This design was run with a modified .lib file in place of the original IHP SG13G2 PDK's. Gate delays, capacitances and power were changed (see the excerpt below), so these are not the results of the original IHP SG13G2. The PDK's .lef, .gds and wire RC files are unchanged.

$ cat config.mk
export PLATFORM = ihp-sg13g2
export DESIGN_NAME = nr_recip_ctrl
export DESIGN_NICKNAME = d
export VERILOG_FILES = /design/src/rtl/nr_pkg.sv /design/src/rtl/nr_post.sv /design/src/rtl/nr_recip_ctrl.sv
export SDC_FILE = /design/constraint.sdc
export NUM_CORES = 1
export LEC_CHECK = 0
export BUFFER_PORTS_ARGS = -buffer_cell sg13g2_buf_2
export CAP_MARGIN = 20
export CORE_MARGIN = 20
export CORE_UTILIZATION = 40
export CTS_CLUSTER_DIAMETER = 30
export DETAILED_ROUTE_END_ITERATION = 16
export LIB_FILES = /design/modified/sg13g2_stdcell_typ_1p20V_25C.lib
export PLACE_DENSITY = 0.6
export SETUP_SLACK_MARGIN = 0.15
export SYNTH_ARGS = -nofsm -noshare
export SYNTH_HDL_FRONTEND = slang
export SYNTH_SLANG_ARGS = --single-unit
$ cat constraint.sdc
create_clock -name clk -period 2.1 [get_ports clk]
set_input_delay 0.42 -clock clk [delete_from_list [all_inputs] [get_ports clk]]
set_output_delay 0.42 -clock clk [all_outputs]
set_load 0.03 [all_outputs]
$ cat src/rtl/nr_pkg.sv
// Shared types and Q-format constants for the Newton-Raphson reciprocal controller.
package nr_pkg;

    typedef enum logic [2:0] {
        StIdle,
        StSeed,
        StM1Req,
        StM1Wait,
        StM2Req,
        StM2Wait,
        StFin
    } nr_state_e;

    localparam logic [23:0] TWO_Q222   = 24'h800000;
    localparam logic [23:0] SAT_Q222   = 24'hFFFFFF;
    localparam logic [23:0] INIT_C_DEF = 24'hBA8241;

    // Product slices: d*x lands in Q2.46 but d<1 keeps it in [47:24] as Q2.22 (weight 2^-22 at bit 24
    // relative to Q0.24*Q2.22); x*t is Q4.44, so Q2.22 sits at [45:22].
    localparam int unsigned E_HI = 47;
    localparam int unsigned E_LO = 24;
    localparam int unsigned X_HI = 45;
    localparam int unsigned X_LO = 22;

endpackage

$ cat src/rtl/nr_post.sv
// Combinational product post-processing: error term 2-e with clamp, and Q2.22 saturation of x*t.
module nr_post
    import nr_pkg::*;
(
    input  logic [47:0] p_i,
    output logic [23:0] t_o,
    output logic [23:0] x_o
);

    logic [23:0] e;
    logic        unused_low;

    assign unused_low = ^p_i[X_LO-1:0];

    always_comb begin
        e   = p_i[E_HI:E_LO];
        t_o = (e > TWO_Q222) ? 24'd0 : (TWO_Q222 - e);
        // Anything at or above 4.0 in Q4.44 cannot be represented in Q2.22.
        x_o = (|p_i[47:X_HI+1]) ? SAT_Q222 : p_i[X_HI:X_LO];
    end

endmodule

$ cat src/rtl/nr_recip_ctrl.sv
// Newton-Raphson reciprocal controller driving a 24x24 sequential multiplier via start/ready.
module nr_recip_ctrl
    import nr_pkg::*;
#(
    parameter int unsigned ITER   = 3,
    parameter logic [23:0] INIT_C = INIT_C_DEF
) (
    input  logic        clk,
    input  logic        rst,
    input  logic        start,
    input  logic [23:0] d_in,
    output logic        busy,
    output logic        done,
    output logic        err,
    output logic [23:0] y_out,
    output logic        mul_start,
    output logic [23:0] mul_a,
    output logic [23:0] mul_b,
    input  logic        mul_ready,
    input  logic [47:0] mul_p
);

    localparam logic [1:0] LAST_IT = 2'(ITER - 1);

    nr_state_e   state_q;
    logic [23:0] d_q;
    logic [23:0] x_q;
    logic [1:0]  it_q;
    logic        busy_q;
    logic        done_q;
    logic        err_q;
    logic [23:0] y_q;
    logic        mul_start_q;
    logic [23:0] mul_a_q;
    logic [23:0] mul_b_q;

    logic [23:0] seed;
    logic [23:0] t_val;
    logic [23:0] x_new;

    // Linear seed 2.9142 - 2d; d>>1 re-expresses the Q0.24 divisor as 2d in Q2.22.
    assign seed = INIT_C - {1'b0, d_q[23:1]};

    nr_post u_post (
        .p_i (mul_p),
        .t_o (t_val),
        .x_o (x_new)
    );

    always_ff @(posedge clk or posedge rst) begin
        if (rst) begin
            state_q     <= StIdle;
            d_q         <= '0;
            x_q         <= '0;
            it_q        <= '0;
            busy_q      <= 1'b0;
            done_q      <= 1'b0;
            err_q       <= 1'b0;
            y_q         <= '0;
            mul_start_q <= 1'b0;
            mul_a_q     <= '0;
            mul_b_q     <= '0;
        end else begin
            case (state_q)
                StIdle: begin
                    done_q <= 1'b0;
                    if (start) begin
                        d_q     <= d_in;
                        err_q   <= ~d_in[23];
                        busy_q  <= 1'b1;
                        state_q <= StSeed;
                    end
                end
                StSeed: begin
                    if (err_q) begin
                        state_q <= StFin;
                    end else begin
                        x_q         <= seed;
                        it_q        <= '0;
                        mul_a_q     <= d_q;
                        mul_b_q     <= seed;
                        // A multiplier left running across our reset keeps ready low; wait it out.
                        mul_start_q <= mul_ready;
                        state_q     <= StM1Req;
                    end
                end
                StM1Req, StM2Req: begin
                    if (mul_start_q) begin
                        mul_start_q <= 1'b0;
                        state_q     <= (state_q == StM1Req) ? StM1Wait : StM2Wait;
                    end else if (mul_ready) begin
                        mul_start_q <= 1'b1;
                    end
                end
                StM1Wait: begin
                    if (mul_ready) begin
                        mul_a_q     <= x_q;
                        mul_b_q     <= t_val;
                        mul_start_q <= 1'b1;
                        state_q     <= StM2Req;
                    end
                end
                StM2Wait: begin
                    if (mul_ready) begin
                        x_q <= x_new;
                        if (it_q == LAST_IT) begin
                            state_q <= StFin;
                        end else begin
                            it_q        <= it_q + 2'd1;
                            mul_a_q     <= d_q;
                            mul_b_q     <= x_new;
                            mul_start_q <= 1'b1;
                            state_q     <= StM1Req;
                        end
                    end
                end
                StFin: begin
                    y_q     <= err_q ? SAT_Q222 : x_q;
                    done_q  <= 1'b1;
                    busy_q  <= 1'b0;
                    state_q <= StIdle;
                end
                default: state_q <= StIdle;
            endcase
        end
    end

    assign busy      = busy_q;
    assign done      = done_q;
    assign err       = err_q;
    assign y_out     = y_q;
    assign mul_start = mul_start_q;
    assign mul_a     = mul_a_q;
    assign mul_b     = mul_b_q;

endmodule

$ cat ihp-sg13g2_excerpts/config.mk
# Excerpt of ihp-sg13g2/config.mk
# The design's config.mk overrides what is set with ?=.
export DONT_USE_CELLS += \
sg13g2_lgcp_1 \
sg13g2_sighold \
sg13g2_slgcp_1 \
sg13g2_dfrbp_2
export IO_PLACER_V ?= Metal2
export IO_PLACER_H ?= Metal3
export CORE_MARGIN ?= 17.5
export PLACE_DENSITY ?= 0.65
export MIN_ROUTING_LAYER    ?= Metal2
export MAX_ROUTING_LAYER    ?= Metal5
$ cat ihp-sg13g2_excerpts/tech.lef
# Excerpt of ihp-sg13g2/lef/sg13g2_tech.lef
LAYER Metal2
  TYPE ROUTING ;
  DIRECTION VERTICAL ;
  PITCH 0.48 ;
  WIDTH 0.20 ;
END Metal2
LAYER Metal3
  TYPE ROUTING ;
  DIRECTION HORIZONTAL ;
  PITCH 0.42 ;
  WIDTH 0.20 ;
END Metal3
LAYER Metal4
  TYPE ROUTING ;
  DIRECTION VERTICAL ;
  PITCH 0.48 ;
  WIDTH 0.20 ;
END Metal4
LAYER Metal5
  TYPE ROUTING ;
  DIRECTION HORIZONTAL ;
  PITCH 0.42 ;
  WIDTH 0.20 ;
END Metal5
# Excerpt of ihp-sg13g2/lef/sg13g2_stdcell.lef
SITE CoreSite
  CLASS CORE ;
  SIZE 0.48 BY 3.78 ;
END CoreSite
$ cat ihp-sg13g2_excerpts/setRC.tcl
# Excerpt of ihp-sg13g2/setRC.tcl
# Resistance in kohm and capacitance in pF, per um of wire. Final timing uses extracted values instead.
set_layer_rc -layer Metal2 -resistance 2.53519E-03 -capacitance 1.69121E-04
set_layer_rc -layer Metal3 -resistance 1.54329E-03 -capacitance 1.82832E-04
set_layer_rc -layer Metal4 -resistance 6.31424E-04 -capacitance 1.66454E-04
set_layer_rc -layer Metal5 -resistance 6.84051E-04 -capacitance 8.57431E-05
set_wire_rc -signal -resistance 2.07259E-03 -capacitance 1.73072E-04
set_wire_rc -clock -resistance 2.48603E-03 -capacitance 1.44812E-04
$ cat ihp-sg13g2_excerpts/modified/cells.lib
/* modified .lib: these are not the original PDK's values */
/* Excerpt of the modified library that the flow read. It holds, for a selection of cell families,
   the type with the most total area after synthesis (run 1). Some cells of the worst setup path
   after synthesis (run 1) are included. Delay tables are given for some arcs of that path, cut to
   the rows and columns near its slews and loads. Where several tables fit an arc's edges, the
   slowest sets its delay; tables that set no delay on this path are left out. Further tables are
   examples, with their first few index points only. Everything else is left out. */
/* /design/modified/sg13g2_stdcell_typ_1p20V_25C.lib (modified) */
library (sg13g2_stdcell_typ_1p20V_25C) {
  delay_model : table_lookup;
  capacitive_load_unit (1,pf);
  leakage_power_unit : "1pW";
  time_unit : "1ns";
  voltage_unit : "1V";
  nom_voltage : 1.2;
  power_lut_template (POWER_7x7ds1) {
    variable_1 : input_transition_time;
    variable_2 : total_output_net_capacitance;
  }
  lu_table_template (TIMING_DELAY_7x7ds1) {
    variable_1 : input_net_transition;
    variable_2 : total_output_net_capacitance;
  }
  power_lut_template (passive_POWER_7x1ds1) {
    variable_1 : input_transition_time;
  }
  cell (sg13g2_a21oi_1) {
    area : 9.072;
    cell_leakage_power : 83.5682;
    pin (Y) {
      direction : "output";
      function : "!((A1*A2)+B1)";
      internal_power () {
        related_pin : "B1";
        rise_power (POWER_7x7ds1) {
          index_1 ("0.0186, 0.0966");
          index_2 ("0.001, 0.0234");
          values ( \
            "0.00213864, 0.00256534", \
            "0.00208195, 0.00232801" \
          );
        }
      }
    }
    pin (A1) {
      direction : "input";
      capacitance : 0.00274267;
    }
    pin (A2) {
      direction : "input";
      capacitance : 0.00277504;
    }
    pin (B1) {
      direction : "input";
      capacitance : 0.00261924;
    }
  }
  cell (sg13g2_a22oi_1) {
    area : 10.8486;
    pin (Y) {
      direction : "output";
      function : "!((A1*A2)+(B1*B2))";
      timing () {
        related_pin : "B1";
        timing_sense : negative_unate;
        timing_type : combinational;
        when : "(A1 * !A2)";
        cell_rise (TIMING_DELAY_7x7ds1) {
          index_1 ("0.0186, 0.0966");
          index_2 ("0.001, 0.0234");
          values ( \
            "0.0387683, 0.128714", \
            "0.0595636, 0.153154" \
          );
        }
      }
    }
    pin (A1) {
      direction : "input";
      capacitance : 0.00282429;
    }
    pin (A2) {
      direction : "input";
      capacitance : 0.00281708;
    }
    pin (B1) {
      direction : "input";
      capacitance : 0.00276446;
    }
    pin (B2) {
      direction : "input";
      capacitance : 0.002744;
    }
  }
  cell (sg13g2_and2_1) {
    area : 9.072;
    cell_leakage_power : 126.601;
    pin (X) {
      direction : "output";
      function : "(A*B)";
      timing () {
        related_pin : "A";
        timing_sense : positive_unate;
        timing_type : combinational;
        cell_rise (TIMING_DELAY_7x7ds1) {
          index_1 ("0.0186, 0.0966, 0.174");
          index_2 ("0.001, 0.0234, 0.039");
          values ( \
            "0.053701, 0.109416, 0.144816", \
            "0.0797746, 0.136278, 0.171616", \
            "0.0968849, 0.154058, 0.189579" \
          );
        }
      }
    }
    pin (A) {
      direction : "input";
      capacitance : 0.00274596;
    }
    pin (B) {
      direction : "input";
      capacitance : 0.00273901;
    }
  }
  cell (sg13g2_buf_1) {
    area : 7.2576;
    cell_leakage_power : 84.9441;
    pin (X) {
      direction : "output";
      function : "A";
    }
    pin (A) {
      direction : "input";
      capacitance : 0.00172018;
    }
  }
  cell (sg13g2_buf_16) {
    area : 45.36;
    pin (X) {
      direction : "output";
      function : "A";
      timing () {
        related_pin : "A";
        timing_sense : positive_unate;
        timing_type : combinational;
        cell_rise (TIMING_DELAY_7x7ds1) {
          index_1 ("0.0186, 0.0966, 0.174");
          index_2 ("0.001, 0.3744, 0.624");
          values ( \
            "0.0380593, 0.0883606, 0.118322", \
            "0.0636548, 0.114768, 0.144666", \
            "0.0802577, 0.132741, 0.162507" \
          );
        }
      }
    }
    pin (A) {
      direction : "input";
      capacitance : 0.0129579;
    }
  }
  cell (sg13g2_buf_4) {
    area : 14.5152;
    pin (X) {
      direction : "output";
      function : "A";
      timing () {
        related_pin : "A";
        timing_sense : positive_unate;
        timing_type : combinational;
        cell_fall (TIMING_DELAY_7x7ds1) {
          index_1 ("0.0186, 0.0966, 0.174");
          index_2 ("0.001, 0.0936");
          values ( \
            "0.0424623, 0.0861193", \
            "0.0678947, 0.112237", \
            "0.084677, 0.130438" \
          );
        }
      }
    }
    pin (A) {
      direction : "input";
      capacitance : 0.00281363;
    }
  }
  cell (sg13g2_dfrbpq_1) {
    area : 48.9888;
    cell_leakage_power : 229.732;
    pin (Q) {
      direction : "output";
      function : "IQ";
      timing () {
        related_pin : "CLK";
        timing_sense : non_unate;
        timing_type : rising_edge;
        cell_rise (TIMING_DELAY_7x7ds1) {
          index_1 ("0.0186, 0.0966, 0.174");
          index_2 ("0.001, 0.0234, 0.039");
          values ( \
            "0.103166, 0.146227, 0.174816", \
            "0.127963, 0.171403, 0.200068", \
            "0.144904, 0.188265, 0.216923" \
          );
        }
      }
    }
    pin (CLK) {
      direction : "input";
      capacitance : 0.00216035;
      internal_power () {
        rise_power (passive_POWER_7x1ds1) {
          index_1 ("0.0186, 0.0966");
          values ( \
            "0.0167911, 0.016204" \
          );
        }
      }
    }
    pin (D) {
      direction : "input";
      capacitance : 0.0011073;
    }
    pin (RESET_B) {
      direction : "input";
      capacitance : 0.00396759;
    }
    ff (IQ,IQN) {
      clear : "RESET_B'";
      clocked_on : "CLK";
      next_state : "D";
    }
  }
  cell (sg13g2_inv_1) {
    area : 5.4432;
    cell_leakage_power : 29.6115;
    pin (Y) {
      direction : "output";
      function : "!(A)";
      timing () {
        related_pin : "A";
        timing_sense : negative_unate;
        timing_type : combinational;
        cell_rise (TIMING_DELAY_7x7ds1) {
          index_1 ("0.0186, 0.0966, 0.174");
          index_2 ("0.001, 0.0234, 0.039");
          values ( \
            "0.0154235, 0.0636727, 0.0961028", \
            "0.0298751, 0.0955342, 0.129256", \
            "0.0370945, 0.120773, 0.158428" \
          );
        }
      }
    }
    pin (A) {
      direction : "input";
      capacitance : 0.0028101;
    }
  }
  cell (sg13g2_mux2_1) {
    area : 18.144;
    cell_leakage_power : 201.998;
    pin (X) {
      direction : "output";
      function : "(!S*A0)+(S*A1)";
      timing () {
        related_pin : "A0";
        timing_sense : positive_unate;
        timing_type : combinational;
        cell_rise (TIMING_DELAY_7x7ds1) {
          index_1 ("0.0186, 0.0966");
          index_2 ("0.001, 0.0234, 0.039");
          values ( \
            "0.049768, 0.0942547, 0.122218", \
            "0.0721395, 0.116836, 0.14486" \
          );
        }
      }
    }
    pin (A0) {
      direction : "input";
      capacitance : 0.00325324;
    }
    pin (A1) {
      direction : "input";
      capacitance : 0.00337499;
    }
    pin (S) {
      direction : "input";
      capacitance : 0.00590886;
    }
  }
  cell (sg13g2_nand2_1) {
    area : 7.2576;
    cell_leakage_power : 35.7481;
    pin (Y) {
      direction : "output";
      function : "!(A*B)";
    }
    pin (A) {
      direction : "input";
      capacitance : 0.00230874;
    }
    pin (B) {
      direction : "input";
      capacitance : 0.0023825;
    }
  }
  cell (sg13g2_nand3_1) {
    area : 9.072;
    pin (Y) {
      direction : "output";
      function : "!(A*B*C)";
      timing () {
        related_pin : "B";
        timing_sense : negative_unate;
        timing_type : combinational;
        cell_fall (TIMING_DELAY_7x7ds1) {
          index_1 ("0.0186, 0.0966");
          index_2 ("0.001, 0.0234");
          values ( \
            "0.039453, 0.139596", \
            "0.0586827, 0.165068" \
          );
        }
      }
    }
    pin (A) {
      direction : "input";
      capacitance : 0.00230382;
    }
    pin (B) {
      direction : "input";
      capacitance : 0.00240759;
    }
    pin (C) {
      direction : "input";
      capacitance : 0.00238334;
    }
  }
  cell (sg13g2_nor2_2) {
    area : 10.8864;
    pin (Y) {
      direction : "output";
      function : "!(A+B)";
      timing () {
        related_pin : "A";
        timing_sense : negative_unate;
        timing_type : combinational;
        cell_rise (TIMING_DELAY_7x7ds1) {
          index_1 ("0.0186, 0.0966");
          index_2 ("0.001, 0.0234");
          values ( \
            "0.0330915, 0.0892105", \
            "0.0526916, 0.114994" \
          );
        }
      }
    }
    pin (A) {
      direction : "input";
      capacitance : 0.00539709;
    }
    pin (B) {
      direction : "input";
      capacitance : 0.00521202;
    }
  }
  cell (sg13g2_nor3_1) {
    area : 9.072;
    cell_leakage_power : 63.7063;
    pin (Y) {
      direction : "output";
      function : "!(A+B+C)";
    }
    pin (A) {
      direction : "input";
      capacitance : 0.00280021;
    }
    pin (B) {
      direction : "input";
      capacitance : 0.0028107;
    }
    pin (C) {
      direction : "input";
      capacitance : 0.00269585;
    }
  }
  cell (sg13g2_o21ai_1) {
    area : 9.072;
    cell_leakage_power : 59.5208;
    pin (Y) {
      direction : "output";
      function : "!((A1+A2)*B1)";
      timing () {
        related_pin : "A1";
        timing_sense : negative_unate;
        timing_type : combinational;
        cell_rise (TIMING_DELAY_7x7ds1) {
          index_1 ("0.0186, 0.0966");
          index_2 ("0.001, 0.0234, 0.039");
          values ( \
            "0.0447838, 0.14983, 0.221759", \
            "0.0638834, 0.171541, 0.24366" \
          );
        }
      }
      internal_power () {
        related_pin : "B1";
        rise_power (POWER_7x7ds1) {
          index_1 ("0.0186, 0.0966");
          index_2 ("0.001, 0.0234");
          values ( \
            "0.00181245, 0.00236207", \
            "0.00164831, 0.00210947" \
          );
        }
      }
    }
    pin (A1) {
      direction : "input";
      capacitance : 0.00313554;
    }
    pin (A2) {
      direction : "input";
      capacitance : 0.00310676;
    }
    pin (B1) {
      direction : "input";
      capacitance : 0.00298496;
    }
  }
  cell (sg13g2_or3_1) {
    area : 12.7008;
    cell_leakage_power : 58.523;
    pin (X) {
      direction : "output";
      function : "(A+B+C)";
    }
    pin (A) {
      direction : "input";
      capacitance : 0.00233481;
    }
    pin (B) {
      direction : "input";
      capacitance : 0.00227487;
    }
    pin (C) {
      direction : "input";
      capacitance : 0.00216277;
    }
  }
  cell (sg13g2_or4_1) {
    area : 14.5152;
    pin (X) {
      direction : "output";
      function : "(A+B+C+D)";
      timing () {
        related_pin : "B";
        timing_sense : positive_unate;
        timing_type : combinational;
        cell_fall (TIMING_DELAY_7x7ds1) {
          index_1 ("0.0186, 0.0966, 0.174");
          index_2 ("0.001, 0.0234");
          values ( \
            "0.0906625, 0.134129", \
            "0.103926, 0.147471", \
            "0.113828, 0.157678" \
          );
        }
      }
    }
    pin (A) {
      direction : "input";
      capacitance : 0.00232906;
    }
    pin (B) {
      direction : "input";
      capacitance : 0.00224744;
    }
    pin (C) {
      direction : "input";
      capacitance : 0.00221795;
    }
    pin (D) {
      direction : "input";
      capacitance : 0.00214406;
    }
  }
  cell (sg13g2_xnor2_1) {
    area : 14.5152;
    cell_leakage_power : 112.965;
    pin (Y) {
      direction : "output";
      function : "!(A^B)";
      timing () {
        related_pin : "A";
        timing_sense : non_unate;
        timing_type : combinational;
        cell_rise (TIMING_DELAY_7x7ds1) {
          index_1 ("0.0186, 0.0966");
          index_2 ("0.001, 0.0234, 0.039");
          values ( \
            "0.0369893, 0.126762, 0.187916", \
            "0.0557177, 0.148636, 0.210038" \
          );
        }
      }
    }
    pin (A) {
      direction : "input";
      capacitance : 0.00444121;
    }
    pin (B) {
      direction : "input";
      capacitance : 0.00401976;
    }
  }
}
# results with the modified .lib
Cells and area after synthesis (run 1), for the excerpt's cell types
Instances and area
  dfrbpq_1: count 129, area of all instances 6319.6 µm²
  o21ai_1: count 106, area of all instances 961.6 µm²
  a21oi_1: count 82, area of all instances 743.9 µm²
  mux2_1: count 40, area of all instances 725.8 µm²
  nand2_1: count 68, area of all instances 493.5 µm²
  buf_1: count 62, area of all instances 450.0 µm²
  nor3_1: count 41, area of all instances 372.0 µm²
  xnor2_1: count 20, area of all instances 290.3 µm²
  inv_1: count 49, area of all instances 266.7 µm²
  and2_1: count 28, area of all instances 254.0 µm²
  a22oi_1: count 12, area of all instances 130.2 µm²
  buf_4: count 6, area of all instances 87.1 µm²
  nand3_1: count 8, area of all instances 72.6 µm²
  or3_1: count 4, area of all instances 50.8 µm²
  buf_16: count 1, area of all instances 45.4 µm²
  or4_1: count 3, area of all instances 43.5 µm²
  nor2_2: count 1, area of all instances 10.9 µm²
  other types (16): count 113, area of all instances 1242.9 µm²
  all cells: count 773, area of all instances 12560.6 µm²

Cell delays on the worst setup path before layout (run 1)
No wires, ideal clock.
Launch
  path type: input to register
  arrival at the input port: 0.4200 ns
Arcs
  buf_4: pins A -> X, edge in and out fall -> fall, input slew 0.0000 ns, fanout 5, output load 0.0150 pF, arc delay 0.0430 ns
  or4_1: pins B -> X, edge in and out fall -> fall, input slew 0.0177 ns, fanout 1, output load 0.0027 pF, arc delay 0.0938 ns
  buf_4: pins A -> X, edge in and out fall -> fall, input slew 0.0206 ns, fanout 6, output load 0.0176 pF, arc delay 0.0509 ns
  or3_1: pins C -> X, edge in and out fall -> fall, input slew 0.0194 ns, fanout 1, output load 0.0027 pF, arc delay 0.0593 ns
  buf_4: pins A -> X, edge in and out fall -> fall, input slew 0.0167 ns, fanout 8, output load 0.0284 pF, arc delay 0.0548 ns
  nor2_2: pins A -> Y, edge in and out fall -> rise, input slew 0.0247 ns, fanout 7, output load 0.0192 pF, arc delay 0.0805 ns
  nand3b_1: pins B -> Y, edge in and out rise -> fall, input slew 0.0870 ns, fanout 2, output load 0.0081 pF, arc delay 0.0914 ns
  a21oi_2: pins A2 -> Y, edge in and out fall -> rise, input slew 0.0755 ns, fanout 1, output load 0.0066 pF, arc delay 0.0599 ns
  buf_8: pins A -> X, edge in and out rise -> rise, input slew 0.0393 ns, fanout 9, output load 0.0351 pF, arc delay 0.0539 ns
  buf_16: pins A -> X, edge in and out rise -> rise, input slew 0.0216 ns, fanout 10, output load 0.0270 pF, arc delay 0.0425 ns
  nand3_1: pins B -> Y, edge in and out rise -> fall, input slew 0.0142 ns, fanout 1, output load 0.0026 pF, arc delay 0.0457 ns
  a22oi_1: pins B1 -> Y, edge in and out fall -> rise, input slew 0.0363 ns, fanout 1, output load 0.0011 pF, arc delay 0.0439 ns
At the end point
  data arrival time: 1.1396 ns
  data required time: 2.0203 ns
  setup slack: 0.8806 ns

# results with the modified .lib
==> results of run 1 <==
==> worst register-to-register path, stage by stage, from the launching register on <==
cell      delay [ps]
dfrbpq_1         160
inv_1             90
nand2_1           80
and4_1            90
o21ai_1          160
buf_1            140
buf_1            130
buf_1            110
buf_1            100
nand2_1           50
o21ai_1           20
==> metrics by stage <==
step,area (um2),util,instances,hold WS (ps)
6_report,15100,0.4917,954,175.3
5_1_grt,15100,0.4917,954,183.6
4_1_cts,15100,0.4917,954,177.8
3_5_place_dp,13590,0.4424,904,174.8
3_3_place_gp,13590,0.4424,904,172.4
2_1_floorplan,12560,-,773,173.6
==> metal layers <==
metal	vias to the layer above	part of all wire	wire length (um)	track usage
Metal1	3089	-	-	-
Metal2	2712	0.49	14120	0.1881
Metal3	102	0.48	13780	0.1412
Metal4	2	0.023	669	0
Metal5	-	0.00014	4	0
==> final cells by class <==
class	count	area share
Inverter	49	0.01766
Clock buffer	50	0.1002
Sequential cell	129	0.4185
Timing Repair Buffer	211	0.1170
Multi-Input combinational cell	515	0.3466
==> final timing paths <==
kind                                   startpoint                    end  cells after the start
max                                     mul_p[31]   mul_b[1]$_DFFE_PP0P_                     10
min                         mul_a[11]$_DFFE_PP0P_  mul_a[11]$_DFFE_PP0P_                      2
max reg2reg                state_q[2]$_DFFE_PP0P_  mul_a[10]$_DFFE_PP0P_                     10
min reg2reg                 mul_a[11]$_DFFE_PP0P_  mul_a[11]$_DFFE_PP0P_                      2
max in group asynchronous                     rst   mul_a[6]$_DFFE_PP0P_                      6
min in group asynchronous                     rst  mul_a[21]$_DFFE_PP0P_                      2
==> cell families (layout without fill, tap and decap cells) <==
kind of cell           Yosys count  after routing
buffers and inverters          129            310
multiplexers                    40             40
AO/OA/AOI/OAI                  215            215
AND/OR/NAND/NOR                229            229
XOR/XNOR                        31             31
flip-flops                     129            129
==> where the power goes <==
part | internal, W | switching [W]
Combinational | 0.00194 | 0.00231
Sequential | 0.00746 | 0.000552
Clock | 0.00304 | 0.000744
Total | 0.0124 | 0.00361
==> layout by cell type (no fill, tap or decap), types with 7 or more instances in the layout <==
cell      count
and2_1       28
a22oi_1      12
inv_1        49
nor2b_1      11
a21oi_1      82
nor4_1        8
o21ai_1     106
mux2_1       40
nand2_1      68
buf_1        81
xor2_1       11
nor2_1       32
buf_8        33
buf_2       131
dfrbpq_1    129
nor3_1       41
buf_16       16
nand2b_1      8
a221oi_1      7
nand3_1       8
xnor2_1      20
==> flip-flops by register name, indices dropped and copies added, names as in the netlist <==
signal and cells:
d_q 24, state_q 3, it_q 2, y_out 24, mul_a 24, err 1, done 1, mul_start 1
mul_b 24, x_q 24, busy 1
==> results by group, run 1 <==
Run status
  • Status: complete, but fails checks
  • Violated checks: fanout limit

STA
  • Relative slew slack: 0.8837
  • Worst Tran Pin Value: 291.6 ps
  • Max Clock Freq: between 700 and 800 MHz
  • Fin Setup TNS: 0 ps
  • Clk_skew: 8.706 ps
  • Max-slew violations: 0
  • Tmin final: 1337 ps
  • Setup violations, final: 0
  • Period utilisation layout: 0.6367
  • Unrepaired setup endpoints after global routing: false
  • Setup slack after layout: between 700 and 800 ps
  • Max-fanout violation count: 1
  • Final hold viol count: 0

Logic synthesis
  • Synthesized flop and latch total: 129
  • YS warnings: 1
  • Top-count cell post-synth: dfrbpq_1
  • Post-synthesis sequential area ratio: 0.5031
  • Syn nets: ~850
  • Synth top cells by count: 129 x dfrbpq_1, 106 x o21ai_1, 82 x a21oi_1
  • Xor-xnor portion of the synthesized cell area: 0.03582
  • Simple-gate share of the synthesized area: 0.1605
  • Yosys cell types: 33
  • Main combinational cell family by area after synthesis: compound AO/OA/AOI/OAI gates
  • Mapped Cells: 773
  • Synth area leader: dfrbpq_1
  • Multiplexer share of the synthesized area: 0.05778
  • Synth top area share: 0.5031
  • Post-synthesis compound-gate area fraction: 0.1626
  • Mean area per synthesized cell: 16.25 um2
  • Post-synthesis cell area: 12560 um2
  • Top post-synthesis cells by area: dfrbpq_1 50%, o21ai_1 7.7%, a21oi_1 5.9%
  • Top FF cell, synth: dfrbpq_1

Setup path
  • Register-to-register setup slack: 890 ps
  • Setup CP Type: primary input to register
  • Cell type of the slowest stage on the worst timing path: nor4_2
  • Startpoint types: primary input
  • Buf/Inv on CP: 3
  • Crit-path max FO: 8
  • CP delay by family, top: simple AND/OR/NAND/NOR gates
  • CP cell instances: buf_2 -> nor4_2 -> nand3_1 -> nor2_2 -> nand3b_1 -> a21oi_2 -> buf_1 -> buf_1 -> a22oi_1 -> o21ai_1
  • Crit path capture type: register
  • Most numerous cell on the critical path: buf_1
  • CP max stage delay: 140 ps
  • Arrival time at the worst endpoint: between 1000 and 1500 ps
  • CP required: approximately 2200 ps

GRT
  • Grt ovf: 0
  • Global-route usage over all layers: 0.08124
  • Initial antenna violation count: 0
  • Number of global-route vias before repair: between 6000 and 7000
  • First-pass GRT wire length: between 40 and 50 mm
  • Largest net degree at the start of global routing: 17

Route
  • Drt drc: 0
  • Via count: 5905
  • Routed length per placed instance: 29.95 um
  • Initial detailed-routing violation count: 206
  • Routed WL: between 20 and 30 mm
  • Via density: 6.190
  • 1st-pass router iterations: 4
  • Final ANT Viol Nets: 0

Cells and area
  • Area taken by flip-flops and latches: 6320 um2
  • N_diodes: 0
  • Fill cells: 1835
  • Multi-input logic area: 5235 um2
  • Fin nets: about 1000
  • Share of cells above drive strength 1: 0.1960
  • Area delta synth->final: 20.22%

Clock tree
  • Clock slew at reported path FFs: 20 ps
  • Total CTS buffers: 49
  • Resize count post-CTS: 0
  • Post-CTS setup buffer count: 0
  • Root Buffer: buf_8
  • Max clock buf depth: 3
  • # H-tree levels: 5
  • Clock Latency Late Sink: 220 ps
  • Num Clock Sinks: 129
  • CTS tree: done
  • # hold bufs at CTS: 0

Floorplan
  • Die Ht: approximately 220 um
  • I/O pins: 152
  • Core Rows: 46
  • Die span in x: 217.2 um
  • Core Region: 30710 um2
  • Die area: 47180 um2
  • Tapcell Cnt: 0
  • Initial Util: 0.4090

Power and ir drop
  • PwrDens: 1063 nW/um2
  • Leakage power: 567.7 nW
  • Worst vdd ir: about 12000 uV
  • Total Power: between 0.015 and 0.02 W

Placement
  • Dpl ws: 552.8 ps
  • Gpl congestion: 0.5442
  • PortBufs: between 100 and 150
  • HPWL after detailed placement: 22.39 mm

Flow run
  • Max-cap violations: 0

Worst hold path
  • Hold Path Class: register to register
Power figures use the tool's default switching activity.
==> run 2: changes to the inputs <==
--- a/config.mk
+++ b/config.mk
@@ -12,7 +12,7 @@
 export CTS_CLUSTER_DIAMETER = 30
 export DETAILED_ROUTE_END_ITERATION = 16
 export LIB_FILES = /design/modified/sg13g2_stdcell_typ_1p20V_25C.lib
-export PLACE_DENSITY = 0.6
+export PLACE_DENSITY = 0.62
 export SETUP_SLACK_MARGIN = 0.15
 export SYNTH_ARGS = -nofsm -noshare
 export SYNTH_HDL_FRONTEND = slang
==> constraint.sdc (replaced) <==
create_clock -name clk -period 1.2 [get_ports clk]
set_input_delay 0.24 -clock clk [delete_from_list [all_inputs] [get_ports clk]]
set_output_delay 0.24 -clock clk [all_outputs]
set_load 0.03 [all_outputs]
# results with the modified .lib
==> results by group, run 2 (synthesis results as in run 1) <==
Cells and area
  • Fin nets: around 1100
  • N_diodes: 0
  • Area delta synth->final: 22.04%
  • Fill cells: ~1800
  • Most frequent cells in the layout: 139 x buf_2, 128 x dfrbpq_1, 106 x o21ai_1
  • Final cell count without fillers: 981
  • Share of cells above drive strength 1: 0.2039
  • Commonest non-fill, non-tap cell in the layout: buf_2

STA
  • Max-fanout violation count: 1
  • Final hold viol count: 0
  • Worst Tran Pin Value: ~250 ps
  • Max Clock Freq: approximately 1000 MHz
  • Relative slew slack: 0.9008
  • Tmin final: 992.9 ps
  • Period utilisation layout: 0.8274
  • Unrepaired setup endpoints after global routing: true
  • Max-slew violations: 0
  • Setup violations, final: 0
  • Fin Setup TNS: 0 ps
  • Clk_skew: 6.420 ps

Power and ir drop
  • P_int: 0.02190 W
  • Worst vdd ir: 25590 uV
  • Total Power: 0.02826 W
  • Sw Share: 0.2251
  • PwrDens: 1844 nW/um2
  • Register share of total power: 0.495
  • NetSw: 0.006362 W
  • Leakage power: roughly 570 nW
  • Clock power frac: 0.234
  • Combinational share of power: 0.271

Clock tree
  • Clock slew at reported path FFs: 20 ps
  • # H-tree levels: 5
  • CTS tree: done
  • # hold bufs at CTS: 0
  • Root Buffer: buf_8
  • Num Clock Sinks: 129
  • Total CTS buffers: 49
  • Clock Latency Late Sink: 210 ps
  • Max clock buf depth: 3

Floorplan
  • Die Ht: 217.2 um
  • Core Region: 30710 um2
  • Die span in x: 217.2 um
  • Tapcell Cnt: 0
  • Initial Util: 0.4090
  • I/O pins: 152
  • Core Rows: between 40 and 50
  • Die area: 47180 um2

GRT
  • Grt Metal3 use: 0.1384
  • Metal4 usage: 0.0007454
  • Number of global-route vias before repair: 6278
  • Global-route usage over all layers: 0.08169
  • First-pass GRT wire length: 43.59 mm
  • Metal2 Resource Use GR: 0.1931
  • Largest net degree at the start of global routing: 17
  • Busiest grt layer: Metal2
  • Grt ovf: 0
  • Initial antenna violation count: 0

Route
  • Via count: 6025
  • Final ANT Viol Nets: 0
  • Routed WL: 28.91 mm
  • Via density: around 6.1
  • 1st-pass router iterations: 4
  • Routed length per placed instance: 29.47 um
  • Drt drc: 0
  • Initial detailed-routing violation count: 273

Setup path
  • Crit-path max FO: 5
  • CP cell instances: nor2_1 -> a221oi_1 -> buf_1 -> o21ai_1 -> buf_2 -> a21oi_2 -> nor3_1 -> nor4_1 -> buf_1 -> a21oi_1
  • Setup CP Type: register to register
  • Arrival time at the worst endpoint: 1120 ps
  • CP delay by family, top: compound AO/OA/AOI/OAI gates
  • Most numerous cell on the critical path: buf_1
  • Startpoint types: register
  • CP required: between 1000 and 1500 ps
  • Crit path capture type: register
  • CP max stage delay: 160 ps
  • Cell type of the slowest stage on the worst timing path: dfrbpq_1
  • R2r startpoint: d_q[9]$_DFFE_PP0P_
  • Buf/Inv on CP: 3
  • Start point of the critical path: d_q[9]$_DFFE_PP0P_

Placement
  • PortBufs: 129
  • Gpl congestion: roughly 0.55
  • DP Cell Count: 928
  • HPWL after detailed placement: between 20 and 25 mm

Worst hold path
  • Hold path start: d_in[1]
  • Hold Path Class: primary input to register

Run status
  • Status: complete, but fails checks
  • Violated checks: fanout limit

Flow run
  • Max-cap violations: 0
## run 2: per-stage QoR
step	instance area [um2]	hold WS (ps)	setup slack, ps	util
floorplan	12560	173.6	160.6	-
global placement	13770	173.0	52.38	0.4483
detailed placement	13770	175.5	61.91	0.4483
CTS	15280	131.4	168.7	0.4976
global route	15330	129.6	132.7	0.4991
finish	15330	149.7	207.1	0.4991
## run 2: final timing paths
| path | end | slack (ps) | depth (start not counted) |
|---|---|---|---|
| setup / recovery | mul_b[23]$_DFFE_PP0P_ | 210 | 10 |
| min in group asynchronous | d_q[21]$_DFFE_PP0P_ | 220 | 2 |
| setup reg to reg | mul_b[23]$_DFFE_PP0P_ | 210 | 10 |
| hold / removal | d_q[1]$_DFFE_PP0P_ | 150 | 2 |
| hold reg to reg | mul_a[8]$_DFFE_PP0P_ | 180 | 2 |
| max in group asynchronous | y_out[5]$_DFFE_PP0P_ | 620 | 5 |
## run 2: area by class of cell
cell class / instances / area [um2] / area share
clock buffer: 50 / 1513 / 0.09871
inverter: 49 / 268.5 / 0.01752
multi-input combinational: 515 / 5249 / 0.3424
sequential: 129 / 6321 / 0.4124
timing repair buffer: 238 / 1978 / 0.1290
## run 2: power groups by stage
stage | combinational, W | sequential, W | clock [W]
2_1_floorplan | 0.00463 | 0.0146 | 0
3_3_place_gp | 0.00755 | 0.0140 | 0
3_5_place_dp | 0.00758 | 0.0141 | 0
4_1_cts | 0.00764 | 0.0140 | 0.00667
5_1_grt | 0.00842 | 0.0142 | 0.00688
6_report | 0.00765 | 0.0140 | 0.00662
## run 2: metal layers
layer	wire length, um	vias to the layer above
Metal3	13630	104
Metal5	0	-
Metal2	14480	2779
Metal1	-	3142
Metal4	792	0
## run 2: repair_timing
action / CTS / global route
resized for setup: 0 / 9
setup buffers: 0 / 3
setup endpoints to repair: 0 / 19
==> run 3: changes to the inputs <==
--- a/config.mk
+++ b/config.mk
@@ -5,6 +5,7 @@
 export SDC_FILE = /design/constraint.sdc
 export NUM_CORES = 1
 export LEC_CHECK = 0
+export ABC_AREA = 1
 export BUFFER_PORTS_ARGS = -buffer_cell sg13g2_buf_2
 export CAP_MARGIN = 20
 export CORE_MARGIN = 20
@@ -12,7 +13,7 @@
 export CTS_CLUSTER_DIAMETER = 30
 export DETAILED_ROUTE_END_ITERATION = 16
 export LIB_FILES = /design/modified/sg13g2_stdcell_typ_1p20V_25C.lib
-export PLACE_DENSITY = 0.62
+export PLACE_DENSITY = 0.6
 export SETUP_SLACK_MARGIN = 0.15
 export SYNTH_ARGS = -nofsm -noshare
 export SYNTH_HDL_FRONTEND = slang
==> constraint.sdc (replaced) <==
create_clock -name clk -period 1 [get_ports clk]
set_input_delay 0.2 -clock clk [delete_from_list [all_inputs] [get_ports clk]]
set_output_delay 0.2 -clock clk [all_outputs]
set_load 0.03 [all_outputs]
# results with the modified .lib
==> results by group, run 3 <==
Cells and area
  • Share of cells above drive strength 1: 0.2634
  • Commonest non-fill, non-tap cell in the layout: buf_2
  • Final cell count without fillers: 1086
  • N_diodes: 0
  • Area delta synth->final: 35.02%
  • Fin nets: 1163
  • Multi-input logic area: between 5000 and 6000 um2
  • Area taken by flip-flops and latches: 6325 um2
  • Fill cells: 1646
  • Most frequent cells in the layout: 156 x buf_2, 147 x buf_1, 126 x dfrbpq_1
  • Fin util: 0.5535

Logic synthesis
  • Simple-gate share of the synthesized area: 0.1497
  • YS warnings: 1
  • Multiplexer share of the synthesized area: 0.04956
  • Mapped Cells: 770
  • Post-synthesis sequential area ratio: 0.5231
  • Syn nets: 846
  • Synth top area share: 0.5231
  • Main combinational cell family by area after synthesis: compound AO/OA/AOI/OAI gates
  • Synth top cells by count: 129 x dfrbpq_1, 97 x inv_1, 96 x nand2_1
  • Synthesized flop and latch total: ~130
  • Top-count cell post-synth: dfrbpq_1
  • Post-synthesis compound-gate area fraction: 0.1669
  • Xor-xnor portion of the synthesized cell area: 0.03364
  • Top FF cell, synth: dfrbpq_1
  • Mean area per synthesized cell: 15.69 um2
  • Top post-synthesis cells by area: dfrbpq_1 52%, a21oi_1 6.2%, nand2_1 5.8%
  • Post-synthesis cell area: about 12000 um2
  • Yosys cell types: 25
  • Synth area leader: dfrbpq_1

Run status
  • Violated checks: fanout limit, setup timing
  • Status: complete, but fails checks

Power and ir drop
  • Worst vdd ir: 29140 uV
  • PwrDens: approximately 2300 nW/um2
  • Leakage power: 511.1 nW

Setup path
  • CP cell instances: nor2_2 -> nand4_1 -> nand2_1 -> nand3_1 -> buf_1 -> buf_1 -> buf_1 -> buf_1 -> buf_1 -> buf_1 -> buf_2 -> nand3_1 -> nor2b_2 -> buf_1 -> nand2_1 -> a22oi_1
  • CP required: about 1100 ps
  • Most numerous cell on the critical path: buf_1
  • Crit path capture type: register
  • Startpoint types: register
  • Crit-path max FO: 3
  • Cell type of the slowest stage on the worst timing path: dfrbpq_2
  • CP max stage delay: 120 ps
  • Arrival time at the worst endpoint: 1160 ps
  • Worst Reg-to-Reg Cells: 16
  • Setup CP Type: register to register

GRT
  • Global-route usage over all layers: 0.08615
  • Initial antenna violation count: 0
  • Grt ovf: 0
  • Number of global-route vias before repair: 6505
  • Largest net degree at the start of global routing: 17
  • First-pass GRT wire length: about 44 mm

Clock tree
  • Total CTS buffers: 49
  • # hold bufs at CTS: 0
  • Max clock buf depth: 3
  • Clock Latency Late Sink: approximately 220 ps
  • # H-tree levels: 5
  • Num Clock Sinks: between 100 and 150
  • CTS tree: done
  • Clock slew at reported path FFs: 20 ps
  • Root Buffer: buf_8

Floorplan
  • Core Rows: 45
  • Die area: 45710 um2
  • Die span in x: approximately 210 um
  • I/O pins: 152
  • Initial Util: 0.4099
  • Die Ht: 213.8 um
  • Tapcell Cnt: 0
  • Core Region: roughly 29000 um2

STA
  • Unrepaired setup endpoints after global routing: true
  • Relative slew slack: 0.9149
  • Final hold viol count: 0
  • Max-fanout violation count: 1
  • Setup violations, final: 10
  • Fin Setup TNS: -93.69 ps
  • Max Clock Freq: roughly 980 MHz
  • Tmin final: 1025 ps
  • Period utilisation layout: 1.025
  • Max-slew violations: 0
  • Worst Tran Pin Value: between 200 and 250 ps
  • Setup slack after layout: -24.66 ps
  • Clk_skew: 9.734 ps

Worst hold path
  • Hold Path Class: primary input to register
  • Hold path depth: 3

Placement
  • Gpl congestion: 0.5294
  • PortBufs: 129
  • HPWL after detailed placement: 22.99 mm
  • DP Cell Count: 991

Route
  • Routed length per placed instance: about 27 um
  • Routed WL: 29.34 mm
  • Drt drc: 0
  • Via density: ~5.6
  • Via count: 6119
  • Initial detailed-routing violation count: 271
  • 1st-pass router iterations: 4
  • Final ANT Viol Nets: 0

Flow run
  • Max-cap violations: 0
-- run 3: cell families after synthesis --
group,count (synthesis)
simple gates,228
compound gates,204
buf+inv,148
flops,129
mux,33
xor+xnor,28
-- run 3: cell type report --
type                    count  share of cell area
repair buffers            317              0.1770
inverters                  97             0.03326
flip-flops and latches    129              0.3877
multi-input cells         493              0.3093
clock buffers              50             0.09276
-- run 3: path summary, 6_finish.rpt --
check / start / end / slack (ps)
worst max-delay path: d_q[2]$_DFFE_PP0P_ / x_q[10]$_DFFE_PP0P_ / -20
worst min-delay path: d_in[19] / d_q[19]$_DFFE_PP0P_ / 110
worst max register to register: d_q[2]$_DFFE_PP0P_ / x_q[10]$_DFFE_PP0P_ / -20
worst min register to register: mul_a[0]$_DFFE_PP0P_ / mul_a[0]$_DFFE_PP0P_ / 180
max in group asynchronous: rst / d_q[14]$_DFFE_PP0P_ / 550
min in group asynchronous: rst / mul_b[6]$_DFFE_PP0P_ / 230
-- run 3: report_power, final --
| group | total (W) | switching, W | internal [W] |
|---|---|---|---|
| clock network | 0.00799 | 0.00161 | 0.00638 |
| registers | 0.0171 | 0.000897 | 0.0162 |
| logic | 0.0120 | 0.00600 | 0.00603 |
-- run 3: per-layer routing --
layer	part of all wire	vias up	track usage	wire length (um)
Metal1	-	3277	-	-
Metal2	0.47	2763	0.1885	13870
Metal3	0.51	79	0.1585	14930
Metal4	0.019	0	0	552
Metal5	0	-	0	0
-- run 3: metrics by stage --
stage,hold WS (ps),total power (W),setup slack (ps),instance area [um2]
floorplan,170.4,0.02391,-172.0,12170
global placement,177.2,0.02754,-203.4,13990
detailed placement,178.7,0.02767,-244.8,13990
CTS,84.66,0.03599,2.429,15790
global route,84.27,0.03866,-118.3,16310
finish,107.7,0.03707,-24.66,16310
-- run 3: what timing repair did --
| action | in CTS | in global routing |
|---|---|---|
| endpoints found under the setup margin | 61 | 85 |
| pin swaps | 6 | 22 |
| resized for setup | 30 | 60 |
| setup buffers | 20 | 25 |
-- run 3: critical path, delay by kind of cell (launching register included) --
kind / cells / cell delay (ps)
buffers and inverters: 8 / 360
DFF: 1 / 120
and+or+nand+nor: 7 / 430
AOI/OAI and AO/OA: 1 / 40
